## config.mk

```make
export PLATFORM = asap7
export DESIGN_NAME = armleocpu_regfile_issue_flat
export DESIGN_NICKNAME = d
export VERILOG_FILES = /design/src/rtl/armleocpu_regfile_issue_pkg.sv /design/src/rtl/armleocpu_regfile_issue_if.sv /design/src/rtl/armleocpu_scoreboard.sv /design/src/rtl/armleocpu_regfile_issue.sv /design/src/flat_wrapper.sv
export SDC_FILE = /design/constraint.sdc
export NUM_CORES = 1
export LEC_CHECK = 0
export ABC_AREA = 1
export BUFFER_PORTS_ARGS = -buffer_cell BUFx2_ASAP7_75t_R
export CORE_ASPECT_RATIO = 0.9
export CORE_MARGIN = 1.2
export CORE_UTILIZATION = 56
export CORNER = TC
export DETAILED_ROUTE_END_ITERATION = 8
export PLACE_DENSITY = 0.84
export RECOVER_POWER = 100
export SYNTH_ARGS = -nofsm -noshare
export SYNTH_HDL_FRONTEND = slang
export SYNTH_SLANG_ARGS = --single-unit
```

## constraint.sdc

```tcl
# times in ps, capacitances in fF
create_clock -name clk -period 560 [get_ports clk]
set_input_delay 28 -clock clk [delete_from_list [all_inputs] [get_ports clk]]
set_output_delay 28 -clock clk [all_outputs]
set_load 2 [all_outputs]
```

## src/rtl/armleocpu_regfile_issue_pkg.sv

```systemverilog
// rtl/armleocpu_regfile_issue_pkg.sv - register-file widths, captured-operand type and helpers
package armleocpu_regfile_issue_pkg;
    localparam int REG_ADDR_W = 5;
    localparam int XLEN       = 32;
    localparam int REG_COUNT  = 32;

    typedef logic [REG_ADDR_W-1:0] reg_addr_t;
    typedef logic [XLEN-1:0]       xlen_t;

    localparam reg_addr_t REG_X0 = 5'd0;

    typedef struct packed {
        logic  live;
        logic  byp;
        xlen_t data;
    } operand_t;

    function automatic operand_t operand_capture(input logic used, input reg_addr_t addr,
                                                 input logic byp_hit, input xlen_t byp_data);
        operand_t op;
        op.live = used && (addr != REG_X0);
        op.byp  = op.live && byp_hit;
        op.data = op.byp ? byp_data : '0;
        return op;
    endfunction

    // The regfile only returns pre-write data, so a captured writeback value overrides it.
    function automatic xlen_t operand_value(input operand_t op, input xlen_t rdata);
        if (!op.live) begin
            return '0;
        end
        return op.byp ? op.data : rdata;
    endfunction
endpackage

```

## src/rtl/armleocpu_regfile_issue_if.sv

```systemverilog
// rtl/armleocpu_regfile_issue_if.sv - decode, regfile, execute and writeback signals of the issue stage
interface armleocpu_regfile_issue_if;
    import armleocpu_regfile_issue_pkg::*;

    logic      d2i_valid;
    logic      d2i_ready;
    logic      d2i_rs1_use;
    reg_addr_t d2i_rs1_addr;
    logic      d2i_rs2_use;
    reg_addr_t d2i_rs2_addr;
    logic      d2i_rd_write;
    reg_addr_t d2i_rd_addr;
    logic      rs1_read;
    reg_addr_t rs1_addr;
    xlen_t     rs1_rdata;
    logic      rs2_read;
    reg_addr_t rs2_addr;
    xlen_t     rs2_rdata;
    logic      rd_write;
    reg_addr_t rd_addr;
    xlen_t     rd_wdata;
    logic      i2e_valid;
    logic      i2e_ready;
    xlen_t     i2e_rs1_data;
    xlen_t     i2e_rs2_data;
    logic      i2e_rd_write;
    reg_addr_t i2e_rd_addr;
    logic      wb_valid;
    reg_addr_t wb_rd_addr;
    xlen_t     wb_rd_wdata;
    logic      flush;

    modport slave (
        input  d2i_valid, d2i_rs1_use, d2i_rs1_addr, d2i_rs2_use, d2i_rs2_addr,
               d2i_rd_write, d2i_rd_addr, rs1_rdata, rs2_rdata, i2e_ready,
               wb_valid, wb_rd_addr, wb_rd_wdata, flush,
        output d2i_ready, rs1_read, rs1_addr, rs2_read, rs2_addr, rd_write, rd_addr,
               rd_wdata, i2e_valid, i2e_rs1_data, i2e_rs2_data, i2e_rd_write, i2e_rd_addr
    );

    modport master (
        output d2i_valid, d2i_rs1_use, d2i_rs1_addr, d2i_rs2_use, d2i_rs2_addr,
               d2i_rd_write, d2i_rd_addr, rs1_rdata, rs2_rdata, i2e_ready,
               wb_valid, wb_rd_addr, wb_rd_wdata, flush,
        input  d2i_ready, rs1_read, rs1_addr, rs2_read, rs2_addr, rd_write, rd_addr,
               rd_wdata, i2e_valid, i2e_rs1_data, i2e_rs2_data, i2e_rd_write, i2e_rd_addr
    );
endinterface

```

## src/rtl/armleocpu_scoreboard.sv

```systemverilog
// rtl/armleocpu_scoreboard.sv - in-flight destination bits with set-wins priority and pending lookup
module armleocpu_scoreboard
    import armleocpu_regfile_issue_pkg::*;
#(
    parameter bit BYPASS_EN = 1'b1
) (
    input  logic                  clk,
    input  logic                  rst,
    input  logic                  set_i,
    input  reg_addr_t             set_addr_i,
    input  logic                  clr_i,
    input  reg_addr_t             clr_addr_i,
    input  logic                  kill_i,
    input  reg_addr_t             kill_addr_i,
    input  reg_addr_t [2:0]       look_addr_i,
    output logic      [2:0]       pend_o
);
    logic [REG_COUNT-1:0] sb_q;
    logic [REG_COUNT-1:0] sb_d;

    always_comb begin
        sb_d = sb_q;
        if (clr_i) begin
            sb_d[clr_addr_i] = 1'b0;
        end
        if (kill_i) begin
            sb_d[kill_addr_i] = 1'b0;
        end
        if (set_i) begin
            sb_d[set_addr_i] = 1'b1;
        end
        sb_d[REG_X0] = 1'b0;
    end

    always_ff @(posedge clk) begin
        if (rst) begin
            sb_q <= '0;
        end else begin
            sb_q <= sb_d;
        end
    end

    // A same-cycle writeback hides the bit only when its data can be bypassed.
    always_comb begin
        pend_o = '0;
        for (int i = 0; i < 3; i++) begin
            pend_o[i] = sb_q[look_addr_i[i]] &&
                        !(BYPASS_EN && clr_i && (clr_addr_i == look_addr_i[i]));
        end
    end
endmodule

```

## src/rtl/armleocpu_regfile_issue.sv

```systemverilog
// rtl/armleocpu_regfile_issue.sv - issue stage: hazard check, regfile read/write, operand bypass to execute
module armleocpu_regfile_issue
    import armleocpu_regfile_issue_pkg::*;
#(
    parameter bit BYPASS_EN = 1'b1
) (
    input logic                        clk,
    input logic                        rst,
    armleocpu_regfile_issue_if.slave   bus
);
    logic      i2e_valid_q, i2e_valid_d;
    logic      i2e_rd_write_q, i2e_rd_write_d;
    reg_addr_t i2e_rd_addr_q, i2e_rd_addr_d;
    operand_t  op1_q, op1_d;
    operand_t  op2_q, op2_d;

    logic [2:0] pend;
    logic       hazard, slot_free, ready, accept;
    logic       sb_set, sb_kill, byp1_hit, byp2_hit;

    assign sb_set  = accept && bus.d2i_rd_write && (bus.d2i_rd_addr != REG_X0);
    assign sb_kill = bus.flush && i2e_valid_q && i2e_rd_write_q;

    armleocpu_scoreboard #(.BYPASS_EN(BYPASS_EN)) u_sb (
        .clk         (clk),
        .rst         (rst),
        .set_i       (sb_set),
        .set_addr_i  (bus.d2i_rd_addr),
        .clr_i       (bus.wb_valid),
        .clr_addr_i  (bus.wb_rd_addr),
        .kill_i      (sb_kill),
        .kill_addr_i (i2e_rd_addr_q),
        .look_addr_i ({bus.d2i_rd_addr, bus.d2i_rs2_addr, bus.d2i_rs1_addr}),
        .pend_o      (pend)
    );

    always_comb begin
        hazard    = (bus.d2i_rs1_use && pend[0]) ||
                    (bus.d2i_rs2_use && pend[1]) ||
                    (bus.d2i_rd_write && (bus.d2i_rd_addr != REG_X0) && pend[2]);
        slot_free = !i2e_valid_q || bus.i2e_ready;
        ready     = slot_free && !hazard && !bus.flush && !rst;
        accept    = bus.d2i_valid && ready;
    end

    assign byp1_hit = BYPASS_EN && bus.wb_valid && (bus.wb_rd_addr == bus.d2i_rs1_addr);
    assign byp2_hit = BYPASS_EN && bus.wb_valid && (bus.wb_rd_addr == bus.d2i_rs2_addr);

    always_comb begin
        i2e_valid_d    = i2e_valid_q;
        i2e_rd_write_d = i2e_rd_write_q;
        i2e_rd_addr_d  = i2e_rd_addr_q;
        op1_d          = op1_q;
        op2_d          = op2_q;
        if (bus.flush) begin
            i2e_valid_d    = 1'b0;
            i2e_rd_write_d = 1'b0;
        end else if (accept) begin
            i2e_valid_d    = 1'b1;
            i2e_rd_write_d = bus.d2i_rd_write;
            i2e_rd_addr_d  = bus.d2i_rd_addr;
            op1_d = operand_capture(bus.d2i_rs1_use, bus.d2i_rs1_addr, byp1_hit, bus.wb_rd_wdata);
            op2_d = operand_capture(bus.d2i_rs2_use, bus.d2i_rs2_addr, byp2_hit, bus.wb_rd_wdata);
        end else if (bus.i2e_ready) begin
            i2e_valid_d = 1'b0;
        end
    end

    always_ff @(posedge clk) begin
        if (rst) begin
            i2e_valid_q    <= 1'b0;
            i2e_rd_write_q <= 1'b0;
            i2e_rd_addr_q  <= REG_X0;
            op1_q          <= '0;
            op2_q          <= '0;
        end else begin
            i2e_valid_q    <= i2e_valid_d;
            i2e_rd_write_q <= i2e_rd_write_d;
            i2e_rd_addr_q  <= i2e_rd_addr_d;
            op1_q          <= op1_d;
            op2_q          <= op2_d;
        end
    end

    assign bus.d2i_ready    = ready;
    assign bus.rs1_read     = accept && bus.d2i_rs1_use;
    assign bus.rs1_addr     = bus.d2i_rs1_addr;
    assign bus.rs2_read     = accept && bus.d2i_rs2_use;
    assign bus.rs2_addr     = bus.d2i_rs2_addr;
    assign bus.rd_write     = bus.wb_valid && (bus.wb_rd_addr != REG_X0) && !rst;
    assign bus.rd_addr      = bus.wb_rd_addr;
    assign bus.rd_wdata     = bus.wb_rd_wdata;
    assign bus.i2e_valid    = i2e_valid_q;
    assign bus.i2e_rd_write = i2e_rd_write_q;
    assign bus.i2e_rd_addr  = i2e_rd_addr_q;
    assign bus.i2e_rs1_data = operand_value(op1_q, bus.rs1_rdata);
    assign bus.i2e_rs2_data = operand_value(op2_q, bus.rs2_rdata);
endmodule
```

## src/flat_wrapper.sv

```systemverilog
// flat-port wrapper written by rule: the top's interface ports become plain ports
module armleocpu_regfile_issue_flat import armleocpu_regfile_issue_pkg::*;
#(
    parameter bit BYPASS_EN = 1'b1
)
  (clk, rst, bus_d2i_valid, bus_d2i_rs1_use, bus_d2i_rs1_addr, bus_d2i_rs2_use, bus_d2i_rs2_addr, bus_d2i_rd_write, bus_d2i_rd_addr, bus_rs1_rdata, bus_rs2_rdata, bus_i2e_ready, bus_wb_valid, bus_wb_rd_addr, bus_wb_rd_wdata, bus_flush, bus_d2i_ready, bus_rs1_read, bus_rs1_addr, bus_rs2_read, bus_rs2_addr, bus_rd_write, bus_rd_addr, bus_rd_wdata, bus_i2e_valid, bus_i2e_rs1_data, bus_i2e_rs2_data, bus_i2e_rd_write, bus_i2e_rd_addr);
  armleocpu_regfile_issue_if bus_i ();
  input logic clk;
  input logic rst;
  input wire logic [$bits(bus_i.d2i_valid)-1:0] bus_d2i_valid;
  input wire logic [$bits(bus_i.d2i_rs1_use)-1:0] bus_d2i_rs1_use;
  input wire logic [$bits(bus_i.d2i_rs1_addr)-1:0] bus_d2i_rs1_addr;
  input wire logic [$bits(bus_i.d2i_rs2_use)-1:0] bus_d2i_rs2_use;
  input wire logic [$bits(bus_i.d2i_rs2_addr)-1:0] bus_d2i_rs2_addr;
  input wire logic [$bits(bus_i.d2i_rd_write)-1:0] bus_d2i_rd_write;
  input wire logic [$bits(bus_i.d2i_rd_addr)-1:0] bus_d2i_rd_addr;
  input wire logic [$bits(bus_i.rs1_rdata)-1:0] bus_rs1_rdata;
  input wire logic [$bits(bus_i.rs2_rdata)-1:0] bus_rs2_rdata;
  input wire logic [$bits(bus_i.i2e_ready)-1:0] bus_i2e_ready;
  input wire logic [$bits(bus_i.wb_valid)-1:0] bus_wb_valid;
  input wire logic [$bits(bus_i.wb_rd_addr)-1:0] bus_wb_rd_addr;
  input wire logic [$bits(bus_i.wb_rd_wdata)-1:0] bus_wb_rd_wdata;
  input wire logic [$bits(bus_i.flush)-1:0] bus_flush;
  output wire logic [$bits(bus_i.d2i_ready)-1:0] bus_d2i_ready;
  output wire logic [$bits(bus_i.rs1_read)-1:0] bus_rs1_read;
  output wire logic [$bits(bus_i.rs1_addr)-1:0] bus_rs1_addr;
  output wire logic [$bits(bus_i.rs2_read)-1:0] bus_rs2_read;
  output wire logic [$bits(bus_i.rs2_addr)-1:0] bus_rs2_addr;
  output wire logic [$bits(bus_i.rd_write)-1:0] bus_rd_write;
  output wire logic [$bits(bus_i.rd_addr)-1:0] bus_rd_addr;
  output wire logic [$bits(bus_i.rd_wdata)-1:0] bus_rd_wdata;
  output wire logic [$bits(bus_i.i2e_valid)-1:0] bus_i2e_valid;
  output wire logic [$bits(bus_i.i2e_rs1_data)-1:0] bus_i2e_rs1_data;
  output wire logic [$bits(bus_i.i2e_rs2_data)-1:0] bus_i2e_rs2_data;
  output wire logic [$bits(bus_i.i2e_rd_write)-1:0] bus_i2e_rd_write;
  output wire logic [$bits(bus_i.i2e_rd_addr)-1:0] bus_i2e_rd_addr;
  assign bus_i.d2i_valid = bus_d2i_valid;
  assign bus_i.d2i_rs1_use = bus_d2i_rs1_use;
  assign bus_i.d2i_rs1_addr = bus_d2i_rs1_addr;
  assign bus_i.d2i_rs2_use = bus_d2i_rs2_use;
  assign bus_i.d2i_rs2_addr = bus_d2i_rs2_addr;
  assign bus_i.d2i_rd_write = bus_d2i_rd_write;
  assign bus_i.d2i_rd_addr = bus_d2i_rd_addr;
  assign bus_i.rs1_rdata = bus_rs1_rdata;
  assign bus_i.rs2_rdata = bus_rs2_rdata;
  assign bus_i.i2e_ready = bus_i2e_ready;
  assign bus_i.wb_valid = bus_wb_valid;
  assign bus_i.wb_rd_addr = bus_wb_rd_addr;
  assign bus_i.wb_rd_wdata = bus_wb_rd_wdata;
  assign bus_i.flush = bus_flush;
  assign bus_d2i_ready = bus_i.d2i_ready;
  assign bus_rs1_read = bus_i.rs1_read;
  assign bus_rs1_addr = bus_i.rs1_addr;
  assign bus_rs2_read = bus_i.rs2_read;
  assign bus_rs2_addr = bus_i.rs2_addr;
  assign bus_rd_write = bus_i.rd_write;
  assign bus_rd_addr = bus_i.rd_addr;
  assign bus_rd_wdata = bus_i.rd_wdata;
  assign bus_i2e_valid = bus_i.i2e_valid;
  assign bus_i2e_rs1_data = bus_i.i2e_rs1_data;
  assign bus_i2e_rs2_data = bus_i.i2e_rs2_data;
  assign bus_i2e_rd_write = bus_i.i2e_rd_write;
  assign bus_i2e_rd_addr = bus_i.i2e_rd_addr;
  armleocpu_regfile_issue #(.BYPASS_EN(BYPASS_EN)) u_core (.clk(clk), .rst(rst), .bus(bus_i));
endmodule
```

==> run metrics, run 1 <==
WL final 3300 µm; Initial Util 57.1%; Longest Clk Path Bufs 2; H-tree Lvls 3; first-pass GRT wire length 5010 µm; CTS Root Cell BUFx4; Die ar. 303 µm²; Worst EP required 532 ps; reg2reg path depth 13; Detailed Routing Iterations Pass 1 5; Hold Crit Start bus_i2e_ready; Critical path origin u_core.op2_q[32]; hold crit path type in2reg; Via density 7.97; CTS sink count 106; post-synthesis sequential area ratio 24.5%; die width 18.2 µm; Mapped Area 126 µm²; Initial DRC Count 378; Total GRT Usage 12.7%; synth unique cells 28; Worst-Skew Late Latency 71 ps; Final Hold Violating Endpoints 0; Worst Tran Pin Value 344 ps; Setup Buffers After CTS 0; CTS tree built; Max Cap Viol 0; vias in the first global route 9,612; layout cell share with drive strength beyond 1 35.3%; hold depth 4; Final Skew 6.56 ps; Crit path largest cell delay 146 ps; vias after detailed routing 10,600; P per Cell Area 3290 mW/mm²; Final min period 498 ps; Slew Viols, Final 82; Inserted Clock Buffers 9; crit path kind reg2out; fillers 1,171; Crit Path Max Fanout 39; WHS Endpoint u_core.bus.i2e_valid; CTS clk-pin slew, worst paths 36 ps; antenna-violating nets left 0; Critical Path Slowest Stage Cell INVx1; Cells after Synth 1,031; most frequent CP cell BUFx2; Synth warnings 1; Post-CTS Resized 0; Post-CTS Hold Fix Bufs 54; reg2reg start u_core.u_sb.sb_q[20]; violated checks slew limit; core footprint 221 µm²; Syn-to-layout area delta 14.1%; RSZ-0062 raised after global routing no; LEAKAGE 127 nW; Worst Setup Start Kind register; Mapped Nets 1,156; worst reg2reg setup slack 67 ps; syn avg cell area 0.122 µm²; Setup crit end kind primary output; Die H 16.6 µm; Seq cells post-synth 106; Tot Pwr 0.473 mW; VDD IR max 0.00177 V; FMAX 2010 MHz; grt ovf 0; wire per inst 2.47 µm; Setup TNS 0 ps; reg-to-reg critical path endpoint u_core.op2_q[1]; Remaining DRCs 0; Detailed Place HPWL 2390 µm; CP Cell Sequence INVx1 > BUFx2 > NAND2x1 > OA211x2 > BUFx2; slew margin rel. -7.51%; routability cong. 0.625; I/O Pins 247; pin count of the biggest net entering global routing 98; Final Cycle Share 88.9%; nets@finish 1,351; WP data arrival 470 ps; Final setup viols 0; Antenna Cells 0; outcome finished with violations; Buffers on Ports 246; row cnt 52
[power by group]
part           internal (mW)  total [mW]  switching (mW)
Sequential             0.223       0.224        0.000869
Clock                 0.0461       0.138          0.0915
Combinational         0.0413       0.111          0.0693
[cells by family after synthesis]
group	synth area share, %
buffers and inverters	11.2
DFF	24.5
xor gates and xnor gates	1.40
AOI/OAI and AO/OA	32.4
and+or+nand+nor	30.4
[placed cells by master (no fill, tap or decap), drive strengths merged, types with 50 or more instances in the layout]
cell type  count
NOR2          50
NAND2        121
INV           69
NAND3         99
OA211         64
AO21          72
AOI21        142
DFFHQN       106
BUF          330
AND3          64
[critical path, delay by kind of cell, from the launching register on]
family	cells	cell delay, ps
AOI/OAI and AO/OA	1	40
buffers and inverters	3	269
and+or+nand+nor	1	18
DFF	1	58
[how the worst max path moves through the flow]
stage	to	slack (ps)
after floorplan	bus_rs1_read	221
after global placement	u_core.op2_q[14]	92
after detailed placement	u_core.op2_q[14]	88
after CTS	bus_rs2_read	98
after global routing	bus_i2e_rs2_data[15]	46
final	bus_i2e_rs2_data[15]	62
[flip-flops by register name, indices dropped and copies added (netlist names)]
name                     cells
u_core.op1_q                34
u_core.op2_q                34
u_core.u_sb.sb_q            31
u_core.bus.i2e_rd_addr       5
u_core.bus.i2e_rd_write      1
u_core.bus.i2e_valid         1
[cells in the mapped netlist]
| cell | instances | share of area (%) |
|---|---|---|
| INVx2 | 4 | 0.19 |
| OR3x1 | 2 | 0.14 |
| AOI221x1 | 1 | 0.16 |
| NOR3x1 | 1 | 0.13 |
| INVx1 | 60 | 2.1 |
| OR5x1 | 1 | 0.093 |
| OA211x2 | 64 | 5.9 |
| OR2x2 | 4 | 0.28 |
| AND4x1 | 1 | 0.081 |
| AO221x1 | 31 | 3.6 |
| AND2x2 | 11 | 0.76 |
| AOI21x1 | 142 | 13 |
| AOI22x1 | 5 | 0.58 |
| AND3x1 | 64 | 4.4 |
| BUFx4f | 3 | 0.28 |
| BUFx3 | 15 | 1.0 |
| AO21x1 | 72 | 5.0 |
| BUFx12f | 4 | 0.83 |
| NAND3x1 | 99 | 13 |
| BUFx6f | 2 | 0.23 |
| INVx3 | 1 | 0.058 |
| DFFHQNx1 | 106 | 25 |
| BUFx2 | 112 | 6.5 |
| NOR2x1 | 50 | 3.5 |
| XNOR2x2 | 11 | 1.4 |
| NAND2x1 | 121 | 8.4 |
| OAI21x1 | 40 | 3.7 |
| OA21x2 | 4 | 0.32 |
[final cells by class]
class | instances | area, µm² | share of cell area (%)
Tap cell | 104 | 3.03 | 2.11
Timing Repair Buffer | 320 | 23.6 | 16.5
Clock inverter | 6 | 1.17 | 0.812
Multi-Input combinational cell | 724 | 80.9 | 56.3
Sequential cell | 106 | 30.9 | 21.5
Clock buffer | 10 | 1.12 | 0.781
Inverter | 65 | 2.93 | 2.04
[stage by stage]
stage / utilization, % / cell area (µm²) / hold WS, ps / worst slack, ps / std cells
CTS: 65.1 / 144 / 0.232 / 98.3 / 1330
global route: 65.1 / 144 / 0.0408 / 46.5 / 1335
finish: 65.1 / 144 / 0.405 / 62.0 / 1335
floorplan: - / 126 / 32.7 / 221 / 1031
global placement: 62.3 / 137 / 58.1 / 91.6 / 1260
detailed placement: 62.3 / 137 / 58.1 / 88.1 / 1260
[routing by layer]
layer  track usage, %  routed length [µm]  up-vias
M7                  0                   0        -
M6                  0                   0        0
M5               4.22                 161        0
M4               3.92                 529      160
M3               23.4                1480      937
M2               30.5                1130     5592
M1                  -                   -     3948
Note: power is estimated with default switching activity, not from simulation.
==> run 2: changes to the inputs <==
- SYNTH_HIERARCHICAL: not set -> 1
- SYNTH_MINIMUM_KEEP_SIZE: not set -> 0
==> run metrics, run 2 <==
Final Skew 5.18 ps (-1.38 ps); Final Cycle Share 90.8% (+1.8 points); Die H 16.7 µm (+0.70%); die width 18.3 µm (+0.71%); internal power 0.313 mW (+0.79%); Worst-Skew Late Latency 69 ps (about the same); Synth warnings 34 (+33); Crit Path Max Fanout 59 (+51%); top post-synthesis cells by area DFFHQNx1 24%, AOI21x1 11%, OA21x2 10%; row cnt 52 (unchanged); worst reg2reg setup slack 52 ps (-16 ps); Detailed Place HPWL 2400 µm (+0.78%); reg2reg start u_core/u_sb/sb_q[10]; grt ovf 0 (unchanged); first-pass GRT wire length 5050 µm (+0.68%); Mapped Area 128 µm² (+1.6%); layout cell share with drive strength beyond 1 40.4% (+5.1 points); pin count of the biggest net entering global routing 100 (+2.0%); Final min period 508 ps (+10.3 ps); Sw Share 32.6% (-1.6 points); routability cong. 0.593 (-5.1%); WP data arrival 561 ps (+91 ps); Detailed Routing Iterations Pass 1 5 (unchanged); final core utilization 63.9% (-1.2 points); sequential cell fraction of total power 48.2% (+0.7 points); Initial DRC Count 328 (-13%); area leader, netlist DFFHQNx1; Setup TNS 0 ps (unchanged); RSZ-0062 raised after global routing no; H-tree Lvls 3 (unchanged); FMAX 1970 MHz (-2.0%); Longest Clk Path Bufs 2 (unchanged); LEAKAGE 126 nW (-0.58%); vias after detailed routing 10,300 (-3.6%); Die ar. 307 µm² (+1.4%); area of the multi-input gates 79.7 µm² (-1.5%); Worst EP required 613 ps (+81 ps); most frequent cells in the layout 291 x BUFx2, 129 x OA21x2, 124 x NAND2x1; CTS tree built; Seq cells post-synth 106 (unchanged); antenna-violating nets left 0 (unchanged); reg-to-reg critical path endpoint u_core/op1_q[25]; Slew Viols, Final 72 (-12%); slew margin rel. -3.64% (+3.9 points); Max Cap Viol 0 (unchanged); core footprint 223 µm² (+1.0%); VDD IR max 0.00124 V (-30%); Inserted Clock Buffers 9 (unchanged); crit path kind reg2reg; Cells after Synth 1,070 (+3.8%); Tot Pwr 0.465 mW (-1.6%); Remaining DRCs 0 (unchanged); Syn-to-layout area delta 11.4%; Worst Setup Start Kind register; WHS Endpoint u_core/bus.i2e_rd_addr[2]; synth unique cells 30 (+7.1%); Via density 7.53 (-5.5%); wire per inst 2.44 µm (-1.3%); Critical path origin u_core/u_sb/sb_q[10]; CTS clk-pin slew, worst paths 30 ps (-6 ps); CTS Root Cell BUFx4; P per Cell Area 3260 mW/mm² (-0.82%); fillers 1,211 (+3.4%); violated checks slew limit; clock power share 24.1% (-5.0 points); Setup crit end kind register; hold depth 3 (-1); hold crit path type in2reg; I/O Pins 247 (unchanged); Synth top cells by count 129 x OA21x2, 123 x NAND2x1, 120 x INVx1, 117 x AOI21x1, 106 x DFFHQNx1; CTS sink count 106 (unchanged); Final setup viols 0 (unchanged); Setup Buffers After CTS 0 (unchanged); Synth Flop Type DFFHQNx1; WL final 3320 µm (+0.67%); Antenna Cells 0 (unchanged); reg2reg path depth 15 (+2); Initial Util 57.4% (+0.34 points); Final Hold Violating Endpoints 0 (unchanged); Worst Tran Pin Value 332 ps (-12.4 ps); Gate power share 27.7% (+4.3 points); P_sw 0.151 mW (-6.3%); Total GRT Usage 12.8% (+0.097 points); Mapped Nets 1,195 (+3.4%); Async SR Flop Fraction 0% (unchanged); commonest non-fill, non-tap cell in the layout BUFx2; vias in the first global route 9,382 (-2.4%); cell with the most instances after synthesis OA21x2; post-synthesis sequential area ratio 24.2% (-0.39 points); Buffers on Ports 246 (unchanged); post-synth top area share 24.2% (-0.39 points); nets@finish 1,379 (+2.1%); Hold Crit Start bus_d2i_rd_addr[2]; Top Registers u_core/op1_q (34), u_core/op2_q (34), u_core/u_sb/sb_q (31); outcome finished with violations; FF+latch area 30.9 µm² (unchanged); syn avg cell area 0.120 µm² (-2.1%)
-- run 2: cell types whose count changed after synthesis, sizes merged, moves of 20 or more --
cell / before / now
AND3: 64 / 44
NAND3: 99 / 68
OAI21: 40 / 66
OA211: 64 / 0
AND2: 11 / 32
INV: 65 / 128
OA21: 4 / 129
AO21: 72 / 13
AOI21: 142 / 117
-- run 2: power groups by stage --
stage	Sequential (mW)	Clock [mW]	Combinational (mW)
3_3_place_gp	0.234	0	0.123
4_1_cts	0.224	0.112	0.129
6_report	0.224	0.112	0.129
5_1_grt	0.224	0.118	0.133
2_1_floorplan	0.234	0	0.0945
3_5_place_dp	0.234	0	0.124
-- run 2: critical path, stage by stage, from the launching register on --
cell	delay [ps]
DFFHQNx1	59
INVx1	32
NOR2x1	20
OAI21x1	20
NOR2x1	14
NOR2x1	15
OAI21x1	12
NOR2x1	11
AND2x2	23
NOR2x1	12
NAND2x1	20
NOR3x1	29
INVx3	12
BUFx2	143
NAND2x1	29
AOI21x1	18
-- run 2: how the worst max path moves through the flow --
stage | endpoint | slack [ps] | cells after the start
after global routing | u_core/op1_q[13] | 29 | 15
after global placement | u_core/op1_q[24] | 85 | 15
after detailed placement | u_core/op1_q[24] | 78 | 15
after CTS | bus_rs1_read | 70 | 14
final | u_core/op1_q[25] | 52 | 15
after floorplan | u_core/u_sb/sb_q[23] | 167 | 18
-- run 2: repair_timing --
action | in CTS | in global routing
hold endpoints to repair | 69 | 0
resized for setup | 0 | 0
hold buffers | 40 | 0
-- run 2: kinds of logic after synthesis --
kind of cell              after synthesis  share of synthesized area [%]
AOI/OAI and AO/OA                     367                           32.9
DFF                                   106                           24.2
and+or+nand+nor                       322                           26.4
xor gates and xnor gates               25                           3.13
buffers and inverters                 250                           13.4
-- run 2: area by class of cell --
type                    count  share of cell area (%)
inverters                 128                    4.11
flip-flops and latches    106                    21.7
clock buffers              10                   0.696
multi-input cells         714                    55.9
well taps                 104                    2.13
repair buffers            295                    15.2
clock inverters             4                   0.256
-- run 2: layer usage --
metal	vias to the layer above	global-route usage, %	routed length (µm)
M3	853	23.4	1480
M4	156	5.44	475
M2	5353	29.7	1220
M1	3888	-	-
M7	-	0	0
M6	0	0	2
M5	3	4.00	144
-- run 2: through the flow --
stage / worst slack [ps] / hold WS (ps) / instances / cell area (µm²)
floorplan: 167 / 35.5 / 1070 / 128
global placement: 85.4 / 52.5 / 1307 / 139
detailed placement: 77.6 / 53.6 / 1307 / 139
CTS: 69.8 / 2.05 / 1361 / 143
global route: 28.7 / 1.22 / 1361 / 143
finish: 51.7 / 4.86 / 1361 / 143
==> run 3: changes to the inputs <==
- CORE_UTILIZATION: 56 -> 50
- CTS_CLUSTER_SIZE: not set -> 12
- PLACE_DENSITY: 0.84 -> 0.79
- clock period: 560 -> 410 ps (I/O delays scaled with it)
==> run metrics, run 3 (synthesized netlist as in run 2, its figures left out) <==
nets@finish 1,455 (+5.5%); VDD IR max 0.00172 V (+39%); first-pass GRT wire length 5150 µm (+2.1%); hold depth 4 (+1); crit path kind reg2out; crit path setup slack, layout -8.19 ps (-59.9 ps); Syn-to-layout area delta 19.1%; grt ovf 0 (unchanged); fillers 1,293 (+6.8%); final core utilization 61.1% (-2.8 points); Antenna Cells 0 (unchanged); outcome finished with violations; Worst EP required 390 ps (-223 ps); WP data arrival 398 ps (-163 ps); Remaining DRCs 0 (unchanged); die width 19.3 µm (+5.1%); Final min period 418 ps; reg2reg start u_core/u_sb/sb_q[29]; reg2reg path depth 16 (+1); Final setup viols 6 (+6); CTS tree built; Placed Cells 1,338 (+2.4%); Worst Tran Pin Value 241 ps (-91.0 ps); violated checks setup timing; reg-to-reg critical path endpoint u_core/op2_q[10]; Initial DRC Count 225 (-31%); Max Cap Viol 0 (unchanged); antenna-violating nets left 0 (unchanged); Buffers on Ports 246 (unchanged); FMAX 2390 MHz; I/O Pins 247 (unchanged); layout cell share with drive strength beyond 1 45.6% (+5.2 points); CTS clk-pin slew, worst paths 34 ps (+4 ps); Inserted Clock Buffers 9 (unchanged); H-tree Lvls 3 (unchanged); Total GRT Usage 11.9% (-0.82 points); CTS sink count 106 (unchanged); Longest Clk Path Bufs 2 (unchanged); Non-Filler Instances 1,445 (+6.2%); Tot Pwr 0.668 mW (+44%); hold crit path type in2reg; most frequent CP cell NOR2x1; P per Cell Area 4380 mW/mm² (+34%); Crit path largest cell delay 72 ps (-71 ps); routability cong. 0.582 (-1.9%); Initial Util 51.3% (-6.1 points); pin count of the biggest net entering global routing 48 (-52%); Via density 7.36 (-2.2%); CTS Root Cell BUFx4; WHS Endpoint u_core/op1_q[33]; Detailed Routing Iterations Pass 1 6 (+1); fin area 152 µm² (+6.9%); CP Cell Sequence AND2x2 > AOI211x1 > NOR2x1 > OAI21x1 > NOR2x1 > NOR2x1 > AND2x2 > NOR2x1 > NAND2x2 > NOR3x2 > BUFx6f > BUFx16f > AND2x4 > BUFx6f; worst reg2reg setup slack -2 ps (-54 ps); Top Registers u_core/op1_q (34), u_core/op2_q (34), u_core/u_sb/sb_q (31); LEAKAGE 142 nW (+13%); Detailed Place HPWL 2470 µm (+2.6%); Slew Viols, Final 0 (-100%); Worst-Skew Late Latency 70 ps (about the same); Final Hold Violating Endpoints 0 (unchanged); core footprint 249 µm² (+12%); vias after detailed routing 10,600 (+3.8%); wire per inst 2.36 µm (-3.4%); Hold Crit Start bus_d2i_rs1_use; WL final 3410 µm (+2.6%); row cnt 55 (+5.8%); slew margin rel. 24.8% (+28 points); vias in the first global route 9,675 (+3.1%); Critical path origin u_core/u_sb/sb_q[29]; Critical Path Slowest Stage Cell DFFHQNx1; area post-placement 142 µm² (+2.1%); Crit Path Max Fanout 4 (-93%); Die ar. 339 µm² (+10%); Die H 17.6 µm (+5.0%); commonest non-fill, non-tap cell in the layout BUFx2; Worst Setup Start Kind register; Setup crit end kind primary output; Final Cycle Share 102%; Final Skew 6.55 ps (+1.37 ps); RSZ-0062 raised after global routing yes; most frequent cells in the layout 322 x BUFx2, 129 x OA21x2, 117 x AOI21x1
## run 3: final cells by class
type | instances | area (µm²) | share of cell area [%]
multi-input cells | 714 | 80.8 | 53.0
flip-flops and latches | 106 | 30.9 | 20.3
repair buffers | 371 | 29.4 | 19.3
inverters | 128 | 6.01 | 3.94
well taps | 110 | 3.21 | 2.11
clock inverters | 7 | 1.14 | 0.746
clock buffers | 9 | 0.919 | 0.603
## run 3: worst max path at each step
stage                           endpoint  slack (ps)  cells past startpoint
finish                      bus_rs2_read          -8                     14
global route                bus_rs1_read         -21                     14
global placement            bus_rs2_read          16                     16
detailed placement          bus_rs1_read          14                     16
floorplan           u_core/u_sb/sb_q[23]          20                     18
CTS                         bus_rs2_read          -4                     14
## run 3: metrics by stage
| step | worst slack (ps) | setup TNS (ps) | hold slack, ps |
|---|---|---|---|
| after floorplan | 19.7 | 0 | 28.0 |
| after global placement | 16.2 | 0 | 52.8 |
| after detailed placement | 14.4 | 0 | 53.5 |
| after CTS | -4.13 | -8.25 | 1.02 |
| after global routing | -21.3 | -643 | 1.15 |
| final | -8.19 | -20.0 | 3.30 |
## run 3: timing repair
| item | in CTS | in global routing |
|---|---|---|
| pin swaps | 7 | 12 |
| hold endpoints to repair | 69 | 0 |
| gates cloned | 2 | 1 |
| setup buffers | 8 | 2 |
| gates resized for setup | 15 | 34 |
| hold buffers | 78 | 0 |
| setup endpoints to repair | 2 | 64 |
## run 3: critical path, delay by kind of cell (launching register included)
kind,cells,cell delay [ps]
AOI/OAI and AO/OA,2,32
buffers and inverters,3,57
DFF,1,72
and+or+nand+nor,9,164
## run 3: report_power, final
group	total, mW	switching, mW	internal [mW]
Clock	0.171	0.119	0.0519
Sequential	0.306	0.000751	0.305
Combinational	0.191	0.105	0.0857
## run 3: per-layer routing
| layer | wire [µm] | part of all wire [%] | vias up | global-route usage, % |
|---|---|---|---|---|
| M5 | 116 | 3.4 | 0 | 2.70 |
| M7 | 0 | 0 | - | 0 |
| M6 | 0 | 0 | 0 | 0 |
| M4 | 460 | 13 | 150 | 3.72 |
| M2 | 1300 | 38 | 5564 | 29.5 |
| M1 | - | - | 4039 | - |
| M3 | 1530 | 45 | 889 | 22.4 |
